<file path="src/rtl/ufm_serial_reader.sv">
// Serial read sequencer for the MAX 10 UFM: shifts a start address into the flash,
// then loads, serialises and streams DATA_W-bit words on a valid/ready port.
// Optional burst range check: define UFM_SERIAL_READER_RANGE_CHECK_EN.
module ufm_serial_reader #(
  parameter int ADDR_W   = 23,
  parameter int DATA_W   = 32,
  parameter int LEN_W    = 12,
  parameter int CLK_DIV  = 8,
  parameter int MAX_ADDR = 3071
) (
  input  logic              CLK100MHZ,
  input  logic              reset_n,
  input  logic              req,
  input  logic [ADDR_W-1:0] addr,
  input  logic [LEN_W-1:0]  len,
  output logic              busy,
  output logic              out_valid,
  output logic [DATA_W-1:0] out_data,
  input  logic              out_ready,
  output logic              err,
  output logic              ufm_arclk,
  output logic              ufm_arshft,
  output logic              ufm_ardin,
  output logic              ufm_drclk,
  output logic              ufm_drshft,
  input  logic              ufm_drdout
);

  localparam int HALF     = CLK_DIV / 2;
  localparam int PH_W     = $clog2(CLK_DIV);
  localparam int BITS_MAX = (ADDR_W > DATA_W) ? ADDR_W : DATA_W;
  localparam int BIT_W    = $clog2(BITS_MAX);

  localparam logic [PH_W-1:0]  PH_LAST   = PH_W'(CLK_DIV - 1);
  localparam logic [PH_W-1:0]  PH_SAMPLE = PH_W'(HALF - 1);
  localparam logic [PH_W-1:0]  PH_HIGH   = PH_W'(HALF);
  localparam logic [BIT_W-1:0] ADDR_LAST = BIT_W'(ADDR_W - 1);
  localparam logic [BIT_W-1:0] DATA_LAST = BIT_W'(DATA_W - 1);

  if (CLK_DIV < 4 || (CLK_DIV % 2) != 0 || MAX_ADDR < 0 || MAX_ADDR >= (1 << ADDR_W)) begin : g_param_check
    $error("ufm_serial_reader: CLK_DIV must be even and >= 4, MAX_ADDR must fit in ADDR_W");
  end

  typedef enum logic [2:0] {
    IDLE,
    ADDR,
    LOAD,
    SHIFT,
    HOLD,
    INC
  } state_t;

  state_t             state_q, state_d;
  logic [PH_W-1:0]    ph_q, ph_d;
  logic [BIT_W-1:0]   bit_q, bit_d;
  logic [ADDR_W-1:0]  addr_sr_q, addr_sr_d;
  logic [DATA_W-1:0]  data_sr_q, data_sr_d;
  logic [DATA_W-1:0]  out_data_q, out_data_d;
  logic [LEN_W-1:0]   cnt_q, cnt_d;
  logic               err_q, err_d;
  logic               arclk_q, arclk_d;
  logic               arshft_q, arshft_d;
  logic               ardin_q, ardin_d;
  logic               drclk_q, drclk_d;
  logic               drshft_q, drshft_d;

  logic               req_ok;
  logic               period_end;
  logic [PH_W-1:0]    ph_step;

`ifdef UFM_SERIAL_READER_RANGE_CHECK_EN
  localparam int SUM_W = ((ADDR_W > LEN_W) ? ADDR_W : LEN_W) + 1;
  logic [SUM_W-1:0] end_addr;
  // One extra bit so addr + len can never wrap below MAX_ADDR.
  assign end_addr = SUM_W'(addr) + SUM_W'(len);
  assign req_ok   = (end_addr <= SUM_W'(MAX_ADDR));
`else
  assign req_ok   = 1'b1;
`endif

  assign period_end = (ph_q == PH_LAST);
  assign ph_step    = period_end ? '0 : ph_q + PH_W'(1);

  always_comb begin
    state_d    = state_q;
    ph_d       = ph_q;
    bit_d      = bit_q;
    addr_sr_d  = addr_sr_q;
    data_sr_d  = data_sr_q;
    out_data_d = out_data_q;
    cnt_d      = cnt_q;
    err_d      = 1'b0;

    case (state_q)
      IDLE: begin
        ph_d  = '0;
        bit_d = '0;
        if (req) begin
          if (req_ok) begin
            state_d   = ADDR;
            addr_sr_d = addr;
            cnt_d     = len;
          end else begin
            err_d = 1'b1;
          end
        end
      end

      ADDR: begin
        ph_d = ph_step;
        if (period_end) begin
          addr_sr_d = addr_sr_q << 1;
          if (bit_q == ADDR_LAST) begin
            bit_d   = '0;
            state_d = LOAD;
          end else begin
            bit_d = bit_q + BIT_W'(1);
          end
        end
      end

      LOAD: begin
        ph_d = ph_step;
        if (period_end) begin
          bit_d   = '0;
          state_d = SHIFT;
        end
      end

      SHIFT: begin
        ph_d = ph_step;
        if (ph_q == PH_SAMPLE) begin
          data_sr_d = {data_sr_q[DATA_W-2:0], ufm_drdout};
        end
        // Last period has no drclk pulse; it only carries the final sample.
        if (period_end) begin
          if (bit_q == DATA_LAST) begin
            bit_d      = '0;
            out_data_d = data_sr_q;
            state_d    = HOLD;
          end else begin
            bit_d = bit_q + BIT_W'(1);
          end
        end
      end

      HOLD: begin
        ph_d = '0;
        if (out_ready) begin
          if (cnt_q == '0) begin
            out_data_d = '0;
            state_d    = IDLE;
          end else begin
            cnt_d   = cnt_q - LEN_W'(1);
            state_d = INC;
          end
        end
      end

      INC: begin
        ph_d = ph_step;
        if (period_end) begin
          state_d = LOAD;
        end
      end

      default: begin
        state_d = IDLE;
      end
    endcase
  end

  // Strobes are registered from next-state values so they line up with state_q
  // and shift/data lines only move on the first cycle of a low half.
  always_comb begin
    arclk_d  = ((state_d == ADDR) || (state_d == INC)) && (ph_d >= PH_HIGH);
    arshft_d = (state_d == ADDR);
    ardin_d  = (state_d == ADDR) && addr_sr_d[ADDR_W-1];
    drclk_d  = ((state_d == LOAD) || ((state_d == SHIFT) && (bit_d != DATA_LAST)))
               && (ph_d >= PH_HIGH);
    drshft_d = (state_d == SHIFT);
  end

  always_ff @(posedge CLK100MHZ or negedge reset_n) begin
    if (!reset_n) begin
      state_q    <= IDLE;
      ph_q       <= '0;
      bit_q      <= '0;
      addr_sr_q  <= '0;
      data_sr_q  <= '0;
      out_data_q <= '0;
      cnt_q      <= '0;
      err_q      <= 1'b0;
      arclk_q    <= 1'b0;
      arshft_q   <= 1'b0;
      ardin_q    <= 1'b0;
      drclk_q    <= 1'b0;
      drshft_q   <= 1'b0;
    end else begin
      state_q    <= state_d;
      ph_q       <= ph_d;
      bit_q      <= bit_d;
      addr_sr_q  <= addr_sr_d;
      data_sr_q  <= data_sr_d;
      out_data_q <= out_data_d;
      cnt_q      <= cnt_d;
      err_q      <= err_d;
      arclk_q    <= arclk_d;
      arshft_q   <= arshft_d;
      ardin_q    <= ardin_d;
      drclk_q    <= drclk_d;
      drshft_q   <= drshft_d;
    end
  end

  assign busy       = (state_q != IDLE);
  assign out_valid  = (state_q == HOLD);
  assign out_data   = out_data_q;
  assign err        = err_q;
  assign ufm_arclk  = arclk_q;
  assign ufm_arshft = arshft_q;
  assign ufm_ardin  = ardin_q;
  assign ufm_drclk  = drclk_q;
  assign ufm_drshft = drshft_q;

endmodule

</file>
<file path="config.mk">
export PLATFORM = ihp-sg13g2
export DESIGN_NAME = ufm_serial_reader
export DESIGN_NICKNAME = d
export VERILOG_FILES = /design/src/rtl/ufm_serial_reader.sv
export SDC_FILE = /design/constraint.sdc
export NUM_CORES = 1
export LEC_CHECK = 0
export BUFFER_PORTS_ARGS = -buffer_cell sg13g2_buf_1
export CAP_MARGIN = 20
export CORE_MARGIN = 25
export CORE_UTILIZATION = 51
export DETAILED_ROUTE_END_ITERATION = 8
export PLACE_DENSITY = 0.78
export SETUP_SLACK_MARGIN = 0.5
export SLEW_MARGIN = 20
export SYNTH_ARGS = -nofsm -noshare
export SYNTH_HDL_FRONTEND = slang
export SYNTH_SLANG_ARGS = --single-unit
export TNS_END_PERCENT = 1
</file>
<file path="constraint.sdc">
create_clock -name CLK100MHZ -period 1.05 [get_ports CLK100MHZ]
set_input_delay 0.1575 -clock CLK100MHZ [delete_from_list [all_inputs] [get_ports CLK100MHZ]]
set_output_delay 0.1575 -clock CLK100MHZ [all_outputs]
set_load 0.03 [all_outputs]
</file>
== Word-level counts from Yosys, hierarchy flattened ==
Index checks and enable logic that the tools add are counted.
Operators by class
  add/sub/neg operators: 3
  magnitude comparators: 1
  eq/ne operators: 21
  multiplexer cells: 30
  reductions and logical operators: 18
Operator list (count)
  $mux W32: 4
  $pmux W32 S2: 1
  $mux W23: 2
  $pmux W23 S2: 1
  $mux W12: 3
  $mux W3: 10
  $mux W5: 5
  $pmux W12 S2: 1
  $pmux W5 S4: 1
  $pmux W3 S6: 1
  $eq A3 B2 Y1 const B: 5
  $eq A3 B3 Y1 const B: 4
  $logic_not A12 Y1: 1
  $sub A12 B1 Y12 const B: 1
  $eq A5 B5 Y1 const B: 2
  $ne A2 B2 Y1 const B: 5
  $eq A3 B1 Y1 const B: 2
  $pmux W3 S2: 1
  $reduce_bool A2 Y1: 3
  $add A5 B1 Y5 const B: 1
  $ne A5 B5 Y1 const B: 1
  $reduce_and A5 Y1: 1
  $logic_and A1 B1 Y1: 4
  $ne A2 B1 Y1 const B: 2
  other kinds (10): 11
Storage, ports and cells
  register bits after elaboration: 115
  output and inout port bits: 40
  word-level logic and storage cells: 86

== Logic depth before layout (Yosys ltp) ==
Gate-level depths: netlist (run 1).
  word-level depth: 8
  mapped depth: 11
  depth with buffers taken out: 7

== Worst setup path before layout (run 1) ==
No wires, ideal clock.
  path kind: register to register
  start point: register ph_q[0]
  end point: register drclk_q, in the netlist ufm_drclk
  library setup time: 122 ps
  data arrival time: 1044 ps
  required time: 928 ps
  slack: -115 ps
  cell stages (with the launch flop): 9
  path buffers: 2
  period minus slack after synthesis: 1165 ps
  cells stage by stage: dfrbpq_1 -> buf_2 -> nand3_1 -> buf_1 -> or2_1 -> or4_1 -> a22oi_1 -> and4_1 -> o21ai_1
Between the ends
  word-level cells in the longest chain between the ends: 7
  elaborated cells on any way between the ends: 20
  classes of those cells: 1 x add/sub; 1 x order compare; 4 x eq/ne; 11 x mux; 3 x reduce/logical
RTL lines
  start, declared: RTL line 54  | logic [PH_W-1:0] ph_q, ph_d;
  start signal, assigned: RTL line 201  | ph_q <= ph_d;
  parallel branches: the longest is 6 deep, another holds $add A3 B1 Y3
  $logic_and A1 B1 Y1 (*): RTL line 180  | && (ph_d >= PH_HIGH);
  net drclk_d: RTL line 64  | logic drclk_q, drclk_d;
  end signal, assigned: RTL line 211  | drclk_q <= drclk_d;
  end, declared: RTL line 64
Mark *: on every way through the listed nets, which the timed path passes.
A chain may end at the register's enable or synchronous reset.

== Worst setup path after layout (run 1) ==
  start point: register ph_q[2]
  end point: register drclk_q, in the netlist ufm_drclk
Same word-level chain as after synthesis.

==> results of run 1 <==
[cell usage after synthesis, drive strengths merged]
master	instances	area [um^2]
o21ai	60	544
mux2	33	599
nor2b	5	49.0
nand2	127	925
buf	38	421
or4	2	29.0
nand3b	3	38.1
nand2b	6	54.4
tielo	1	7.26
nand3	10	90.7
and2	6	54.4
nand4	3	32.7
and3	4	50.8
a21oi	16	145
or2	3	27.2
nor3	13	154
a21o	2	25.4
nor4	5	65.3
dfrbpq	115	5630
and4	4	58.1
a22oi	35	380
inv	14	105
xnor2	1	14.5
nor2	16	120
[sequential cells by signal, indices dropped and copies added, names as in the netlist]
register and flops:
ufm_ardin 1, ufm_arshft 1, state_q 3, ufm_arclk 1
data_sr_q 32, bit_q 5, ufm_drshft 1, ufm_drclk 1
addr_sr_q 23, cnt_q 12, ph_q 3, out_data 32
[what timing repair did]
item | in CTS | in global routing
resized for setup | 18 | 166
cloned | 0 | 0
pin swaps | 13 | 14
endpoints found under the setup margin | 154 | 154
endpoints found under the hold margin | 35 | 1
setup buffers | 4 | 2
[cell type report]
type | count | area share, %
clock buffer | 49 | 6.29
clock inverter | 13 | 0.519
inverter | 14 | 0.786
multi-input combinational | 354 | 25.8
sequential | 115 | 41.8
tie | 1 | 0.0533
timing repair buffer | 270 | 24.8
[through the flow]
step | setup WS (ps) | utilization (%) | TNS [ps]
2_1_floorplan | -55.8 | - | -3480
3_3_place_gp | -86.6 | 62.1 | -3400
3_5_place_dp | -141 | 62.1 | -6870
4_1_cts | -123 | 70.9 | -4490
5_1_grt | -212 | 75.3 | -11260
6_report | -130 | 75.3 | -4630
[cell families after synthesis]
family | Yosys count | share of synthesized area (%)
muxes | 33 | 6.22
AOI/OAI and AO/OA | 113 | 11.4
and+or+nand+nor | 207 | 18.2
xor gates and xnor gates | 1 | 0.151
buffers and inverters | 52 | 5.47
DFF | 115 | 58.5
other | 1 | 0.0754
[worst max-delay path, cell delays in order, from the launching register on]
cell and delay [ps]:
sg13g2_dfrbpq_2 200, sg13g2_nand3_1 150, sg13g2_buf_1 130, sg13g2_nor4_1 160
sg13g2_o21ai_1 120, sg13g2_a22oi_1 90, sg13g2_and4_1 160, sg13g2_o21ai_1 60
[report_power, final]
part	total [W]	internal (W)	switching, W
logic	0.00260	0.00122	0.00138
registers	0.00672	0.00650	0.000223
clock network	0.00369	0.00229	0.00139
[worst paths after layout]
check	to	start	cells past startpoint	slack (ps)
worst max register to register	ufm_drclk$_DFF_PN0_	ph_q[2]$_DFF_PN0_	7	-130
worst min register to register	addr_sr_q[7]$_DFFE_PN0P_	addr_sr_q[7]$_DFFE_PN0P_	2	290
min in group asynchronous	ph_q[2]$_DFF_PN0_	reset_n	2	50
worst min-delay path	ufm_arshft$_DFF_PN0_	req	3	10
worst max-delay path	ufm_drclk$_DFF_PN0_	ph_q[2]$_DFF_PN0_	7	-130
max in group asynchronous	out_data[20]$_DFFE_PN0P_	reset_n	4	630
[cells in the final DEF (no fill, tap or decap), types with 5 or more instances in the layout]
cell	netlist	final
sg13g2_mux2_1	33	33
sg13g2_and2_1	6	5
sg13g2_o21ai_1	60	60
sg13g2_nor3_2	5	6
sg13g2_a22oi_1	35	35
sg13g2_buf_8	4	71
sg13g2_buf_2	16	36
sg13g2_dfrbpq_2	0	30
sg13g2_nand2b_1	6	6
sg13g2_nor2_1	15	14
sg13g2_nor3_1	8	7
sg13g2_buf_1	11	129
sg13g2_a21oi_1	16	14
sg13g2_buf_4	7	48
sg13g2_dlygate4sd3_1	0	34
sg13g2_inv_1	13	25
sg13g2_nand2_1	126	124
sg13g2_nand3_1	10	10
sg13g2_dfrbpq_1	115	85
[layer usage]
layer,global-route usage [%],wire length [um]
Metal3,11.7,8730
Metal4,0.272,854
Metal5,0,0
Metal2,19.4,11800
==> flow_metrics.tcl, run 1 <==
set metrics [dict create \
    fin_skew_ps 18.3 \
    areaGrowthSynthToFinish_pct 41.5 \
    synth_sequential_area_ratio_pct 58.5 \
    layout_worst_path_cycle_share_pct 112 \
    rsz0062_at_grt "true" \
    drt.antenna.violating_nets 0 \
    detailedRoute.firstPassIterationCount 4 \
    finalNonFillerCells 816 \
    clkSlewWorstSetupHoldPaths_ps 40 \
    final.min_clock_period_ps 1180 \
    synth.cell_area_mm2 0.00963 \
    fin_hold_ws_ps 13.4 \
    grt.overflow.total 0 \
    ys_types 33 \
    diodes 0 \
    power_density_mw_per_mm2 955 \
    tap_cell_count 0 \
    grt_pass1_wl_um 31800 \
    final_cell_area_mm2 0.0136 \
    rows 35 \
    total_power_w 0.0130 \
    run_status "finished, violations left" \
    die_h_um 187 \
    fanout_violations 1 \
    synth-seq-cells 115 \
    boundaryPins 80 \
    clockBufferDepth 3 \
    tritoncts "built" \
    route.detailed.vias_per_inst 5.93 \
    share_of_post_route_cells_with_drive_strength_above_1_pct 25.7 \
    avgRoutedWirePerCell_um 26.2 \
    initial_utilization_pct 53.2 \
    floorplan.die_area_mm2 0.0351 \
    buffer_ports.inserted 78 \
    number_of_antenna_violations_at_the_first_check_in_global_routing 0 \
    post_synth_inst_count 522 \
    hold_path.class "input pin to flop" \
    vias 4839 \
    finish.net_count 845 \
    postCtsHoldBufs 34 \
    setup.worst_path.start_class "flop" \
    cap_violations 0 \
    multi_input_area_mm2 0.00351 \
    report.final.setup_viol 67 \
    htree_levels 5 \
    hold_viol_final 0 \
    dpl-instance-area_mm2 0.0112 \
    worst_max_slew_pin_slew_ps 227 \
    area.sequential_mm2 0.00569 \
    place.gp.congestion 0.530 \
    violations_in_the_final_reports "max-fanout violations, negative setup slack" \
    largest_net_degree_at_the_start_of_global_routing 17 \
    insertion_delay_ps 430 \
    numClockSinks 115 \
    max_clock_freq_mhz 847 \
    drc 0 \
    ys.warnings.count 1 \
    syn_avg_cell_area_um2 18.4 \
    routed_wl_um 21400 \
    ir_worst_vdd_v 0.00888 \
    groute.usage.overall_pct 7.63 \
    cts_buffers 49 \
    timing.critical_path.arrival_ps 1480 \
    critical_path_sink_type "flop" \
    final.setup.worst_slack_ps -130 \
    critPathRequiredTime_ps 1350 \
    p_leak_nw 409 \
    fillers 723 \
    worst_setup_path_type "flop to flop" \
    core_region_area_mm2 0.0181 \
    drtIter0Drc 322 \
    syn_nets 562 \
    hpwlAfterDp_um 14200 \
    grt_pass1_vias 4849 \
    die_width_um 187 \
    timing_max_transition_violations_final 0 \
    clk_root_buffer_cell "sg13g2_buf_4" \
    timing.critical_path.fanout_max 4 \
    slew_limit_headroom_pct 91.0 \
    place.detailed.instances 714 \
]
Power figures use the tool's default switching activity.
==> run 2: changes to the inputs <==
Settings changed: CELL_PAD_IN_SITES_DETAIL_PLACEMENT from default to 0, CELL_PAD_IN_SITES_GLOBAL_PLACEMENT from default to 1, CORE_UTILIZATION 51 to 42, PLACE_DENSITY 0.78 to 0.79, SETUP_SLACK_MARGIN 0.5 to 0.02.
==> flow_metrics.tcl, run 2 (synthesis gave the netlist of run 1 again) <==
set metrics [dict create \
    avgRoutedWirePerCell_um 24.7 \
    floorplan.die_area_mm2 0.0406 \
    hold_viol_final 0 \
    slowest_stage "sg13g2_nor4_2" \
    insertion_delay_ps 380 \
    largest_net_degree_at_the_start_of_global_routing 17 \
    finish.net_count 844 \
    layout_worst_path_cycle_share_pct 116 \
    detailedRoute.firstPassIterationCount 4 \
    max_clock_freq_mhz 820 \
    route.detailed.vias_per_inst 5.70 \
    die_h_um 201 \
    fanout_violations 1 \
    number_of_antenna_violations_at_the_first_check_in_global_routing 0 \
    grt.overflow.total 0 \
    rows 39 \
    numClockSinks 115 \
    groute.usage.overall_pct 6.74 \
    report.final.setup_viol 82 \
    place.gp.congestion 0.504 \
    final.min_clock_period_ps 1220 \
    commonest_non_fill_non_tap_cells_in_the_layout "sg13g2_buf_1, sg13g2_nand2_1, sg13g2_dfrbpq_1, sg13g2_o21ai_1, sg13g2_buf_8" \
    share_of_post_route_cells_with_drive_strength_above_1_pct 19.6 \
    run_status "finished, violations left" \
    clkSlewWorstSetupHoldPaths_ps 20 \
    worst_setup_path_type "flop to flop" \
    p_leak_nw 653 \
    htree_levels 5 \
    finalNonFillerCells 815 \
    setup.worst_path.start_class "flop" \
    total_routed_wire_length_on_the_metal2_layer_um 10700 \
    violations_in_the_final_reports "max-fanout violations, negative setup slack" \
    tritoncts "built" \
    timing.setup.tns_ps -6530 \
    buffer_ports.inserted 78 \
    rsz0062_at_grt "true" \
    areaGrowthSynthToFinish_pct 41.4 \
    timing_max_transition_violations_final 0 \
    worst_max_slew_pin_slew_ps 227 \
    total_length_of_routed_metal4_wires_um 443 \
    drtIter0Drc 183 \
    initial_utilization_pct 43.3 \
    fin_skew_ps 25.3 \
    final_util_pct 61.3 \
    critical_path_sink_type "flop" \
    clockBufferDepth 3 \
    power_density_mw_per_mm2 1160 \
    path_cells "nor4_2 > nand4_1 > and2_2 > nor4_2 > buf_2 > buf_1 > inv_1" \
    boundaryPins 80 \
    diodes 0 \
    ir_worst_vdd_v 0.0273 \
    die_width_um 201 \
    clk_root_buffer_cell "sg13g2_buf_8" \
    mostFrequentLayoutCell "sg13g2_buf_1" \
    tap_cell_count 0 \
    cap_violations 0 \
    metal3WireLength_um 9020 \
    place.detailed.instances 705 \
    drc 0 \
    core_region_area_mm2 0.0222 \
    slew_limit_headroom_pct 90.9 \
    vias 4646 \
    timing.critical_path.fanout_max 2 \
    grt_pass1_wl_um 31200 \
    drt.antenna.violating_nets 0 \
    critPathRequiredTime_ps 1300 \
    routed_wl_um 20100 \
    cp_common_cell "sg13g2_nor4_2" \
    final.setup.worst_slack_ps -170 \
    hpwlAfterDp_um 14500 \
    max_stage_delay_ps 200 \
    timing.critical_path.arrival_ps 1470 \
    cts_buffers 49 \
    hold_path.class "input pin to flop" \
    grt_pass1_vias 4864 \
]
run 2: cell types whose count changed in the layout (fill, tap and decap cells not counted), moves of 6 or more:
cell                  change
sg13g2_buf_1             +39
sg13g2_buf_2              +6
sg13g2_dfrbpq_1          +23
sg13g2_buf_8             -22
sg13g2_buf_16            +18
sg13g2_dfrbpq_2          -23
sg13g2_buf_4             -33
sg13g2_dlygate4sd3_1      -9
run 2: final timing paths:
path / from / end / slack [ps] / cells after the start
max in group asynchronous: reset_n / out_data[31]$_DFFE_PN0P_ / 600 / 3
min in group asynchronous: reset_n / out_data[29]$_DFFE_PN0P_ / 150 / 2
min: addr[22] / addr_sr_q[22]$_DFF_PN0_ / 30 / 3
max: cnt_q[8]$_DFFE_PN0P_ / state_q[0]$_DFF_PN0_ / -170 / 7
min reg2reg: out_data[18]$_DFFE_PN0P_ / out_data[18]$_DFFE_PN0P_ / 280 / 2
max reg2reg: cnt_q[8]$_DFFE_PN0P_ / state_q[0]$_DFF_PN0_ / -170 / 7
run 2: metal layers:
layer   vias up  global-route usage (%)  share of wire (%)
Metal2     2099                    16.7                 53
Metal5        -                       0                  0
Metal1     2471                       -                  -
Metal3       76                    10.9                 45
Metal4        0                  0.0553                2.2
run 2: critical path: cells and delay by family (launching register included):
kind / cells / cell delay (ps)
flops: 1 / 180
buf+inv: 3 / 210
simple gates: 4 / 720
run 2: timing repair:
| item | CTS | global route |
|---|---|---|
| hold endpoints to repair | 23 | 2 |
| resized for setup | 44 | 20 |
| hold buffers | 23 | 2 |
| setup endpoints to repair | 107 | 109 |
| gates cloned | 0 | 0 |
| pin swaps | 27 | 20 |
| setup buffers | 15 | 8 |
run 2: per-stage QoR:
step                      setup slack [ps]  area (um^2)  power, W  hold slack, ps
after global routing                  -280        13600    0.0164            3.31
after floorplan                      -55.8         9720   0.00806             253
after detailed placement              -190        11100   0.00894             275
after CTS                             -118        13400    0.0157           0.247
final                                 -170        13600    0.0158            26.1
after global placement                -181        11100   0.00884             270
run 2: area by class of cell:
class	instances	area [um^2]
fill	1131	8610
sequential	115	5650
multi-input combinational	354	3540
timing repair buffer	269	2740
clock buffer	49	1500
inverter	14	107
clock inverter	13	70.8
tie	1	7.26
run 2: report_power, final:
| group | switching, W | internal, W | total, W |
|---|---|---|---|
| clock network | 0.00174 | 0.00454 | 0.00628 |
| registers | 0.000201 | 0.00650 | 0.00671 |
| logic | 0.00143 | 0.00134 | 0.00277 |
==> run 3: changes to the inputs <==
==> constraint.sdc (replaced) <==
create_clock -name CLK100MHZ -period 1.05 [get_ports CLK100MHZ]
set_input_delay 0.0525 -clock CLK100MHZ [delete_from_list [all_inputs] [get_ports CLK100MHZ]]
set_output_delay 0.0525 -clock CLK100MHZ [all_outputs]
set_load 0.03 [all_outputs]
==> flow_metrics.tcl, run 3 (synthesis gave the netlist of run 1 again) <==
set metrics [dict create \
    run_status "finished, violations left" \
    violations_in_the_final_reports "max-fanout violations, negative setup slack" \
    hold_viol_final 0 \
    routed_wl_um 20800 \
    share_of_post_route_cells_with_drive_strength_above_1_pct 19.1 \
    drc 0 \
    fin_skew_ps 7.67 \
    report.final.setup_viol 58 \
    clockBufferDepth 3 \
    cts_buffers 49 \
    grt_pass1_wl_um 31500 \
    tritoncts "built" \
    avgRoutedWirePerCell_um 25.4 \
    final.min_clock_period_ps 1240 \
    max_clock_freq_mhz 806 \
    cap_violations 0 \
    place.detailed.instances 712 \
    rows 39 \
    total_power_w 0.0156 \
    die_h_um 201 \
    slew_limit_headroom_pct 85.4 \
    fanout_violations 1 \
    power_density_mw_per_mm2 1110 \
    core_region_area_mm2 0.0222 \
    largest_net_degree_at_the_start_of_global_routing 17 \
    diodes 0 \
    buffer_ports.inserted 78 \
    drtIter0Drc 270 \
    tap_cell_count 0 \
    initial_utilization_pct 43.3 \
    timing.critical_path.arrival_ps 1450 \
    number_of_antenna_violations_at_the_first_check_in_global_routing 0 \
    worst_max_slew_pin_slew_ps 366 \
    total_length_of_routed_metal4_wires_um 350 \
    numClockSinks 115 \
    route.detailed.vias_per_inst 5.69 \
    detailedRoute.firstPassIterationCount 4 \
    boundaryPins 80 \
    p_leak_nw 646 \
    rsz0062_at_grt "true" \
    timing_max_transition_violations_final 0 \
    insertion_delay_ps 360 \
    clkSlewWorstSetupHoldPaths_ps 20 \
    floorplan.die_area_mm2 0.0406 \
    die_width_um 201 \
    ir_worst_vdd_v 0.0115 \
    clk_root_buffer_cell "sg13g2_buf_8" \
    setup.worst_path.start_class "flop" \
    finalNonFillerCells 820 \
    critPathRequiredTime_ps 1260 \
    place.gp.congestion 0.501 \
    mostFrequentLayoutCell "sg13g2_buf_1" \
    grt_pass1_vias 4842 \
    final.setup.worst_slack_ps -191 \
    hpwlAfterDp_um 14700 \
    timing.critical_path.fanout_max 8 \
    worst_setup_path_type "flop to flop" \
    vias 4667 \
    topRoutingLayerUsed "Metal4" \
    total_routed_wire_length_on_the_metal2_layer_um 11500 \
    commonest_non_fill_non_tap_cells_in_the_layout "sg13g2_buf_1, sg13g2_nand2_1, sg13g2_dfrbpq_1, sg13g2_buf_8, sg13g2_o21ai_1" \
    htree_levels 5 \
    layout_worst_path_cycle_share_pct 118 \
    critical_path_sink_type "flop" \
    areaGrowthSynthToFinish_pct 45.7 \
    metal3WireLength_um 9030 \
    hold_path.class "input pin to async pin" \
    grt.overflow.total 0 \
    finish.net_count 849 \
    drt.antenna.violating_nets 0 \
    groute.usage.overall_pct 6.68 \
]
-- run 3: changes by cell type in the layout (fill, tap and decap cells not counted), moves of 4 or more --
| cell | before | now |
|---|---|---|
| sg13g2_nor3_1 | 4 | 8 |
| sg13g2_nor3_2 | 9 | 5 |
| sg13g2_buf_1 | 168 | 161 |
| sg13g2_buf_8 | 49 | 64 |
| sg13g2_nand2_2 | 3 | 9 |
| sg13g2_buf_2 | 42 | 25 |
| sg13g2_dlygate4sd3_1 | 25 | 38 |
| sg13g2_nand2_1 | 124 | 118 |
-- run 3: power by group --
group	internal (W)	total, W	switching (W)
sequential	0.00651	0.00672	0.000207
combinational	0.00122	0.00258	0.00136
clock	0.00454	0.00633	0.00179
total	0.0123	0.0156	0.00336
-- run 3: area by class of cell --
cell class / count / area [um^2]
fillers: 1077 / 8190
flip-flops and latches: 115 / 5650
multi-input cells: 354 / 3510
repair buffers: 274 / 3180
clock buffers: 49 / 1500
inverters: 14 / 105
clock inverters: 13 / 70.8
tie cells: 1 / 7.26
-- run 3: routing by layer --
metal   GRT usage, %  vias to the layer above
Metal5             0                        -
Metal2          16.6                     2110
Metal1             -                     2484
Metal3          10.7                       73
Metal4             0                        0
-- run 3: worst max-delay path, stage by stage, from the launching register on --
cell and delay [ps]:
sg13g2_dfrbpq_2 190, sg13g2_nor4_2 180, sg13g2_and4_1 190, sg13g2_nand3_1 100, sg13g2_and2_2 130, sg13g2_buf_8 100
sg13g2_buf_8 80, sg13g2_o21ai_1 140
-- run 3: repair_timing --
action / in CTS / in global routing
hold buffers: 38 / 0
setup endpoints to repair: 83 / 87
resized for setup: 35 / 28
endpoints found under the hold margin: 39 / 0
setup buffers: 6 / 2
pin swaps: 20 / 21
-- run 3: final timing paths --
path	startpoint	cells after the start	slack (ps)	end
worst max register to register	cnt_q[11]$_DFFE_PN0P_	7	-190	out_data[14]$_DFFE_PN0P_
worst min register to register	out_data[26]$_DFFE_PN0P_	2	280	out_data[26]$_DFFE_PN0P_
max in group asynchronous	reset_n	2	630	cnt_q[6]$_DFFE_PN0P_
worst max-delay path	cnt_q[11]$_DFFE_PN0P_	7	-190	out_data[14]$_DFFE_PN0P_
min in group CLK100MHZ	addr[0]	4	230	addr_sr_q[0]$_DFFE_PN0P_
worst min-delay path	reset_n	1	190	data_sr_q[15]$_DFFE_PN0P_
-- run 3: stage by stage --
stage / instance area (um^2) / setup slack [ps] / TNS [ps] / utilization, % / hold slack [ps]
after global routing: 14000 / -248 / -10100 / 63.1 / 221
after floorplan: 9720 / -55.8 / -3480 / - / 148
after detailed placement: 11400 / -179 / -7650 / 51.4 / 225
final: 14000 / -191 / -4890 / 63.1 / 195
after CTS: 13800 / -91.6 / -3350 / 62.3 / 200
after global placement: 11400 / -150 / -5290 / 51.4 / 208
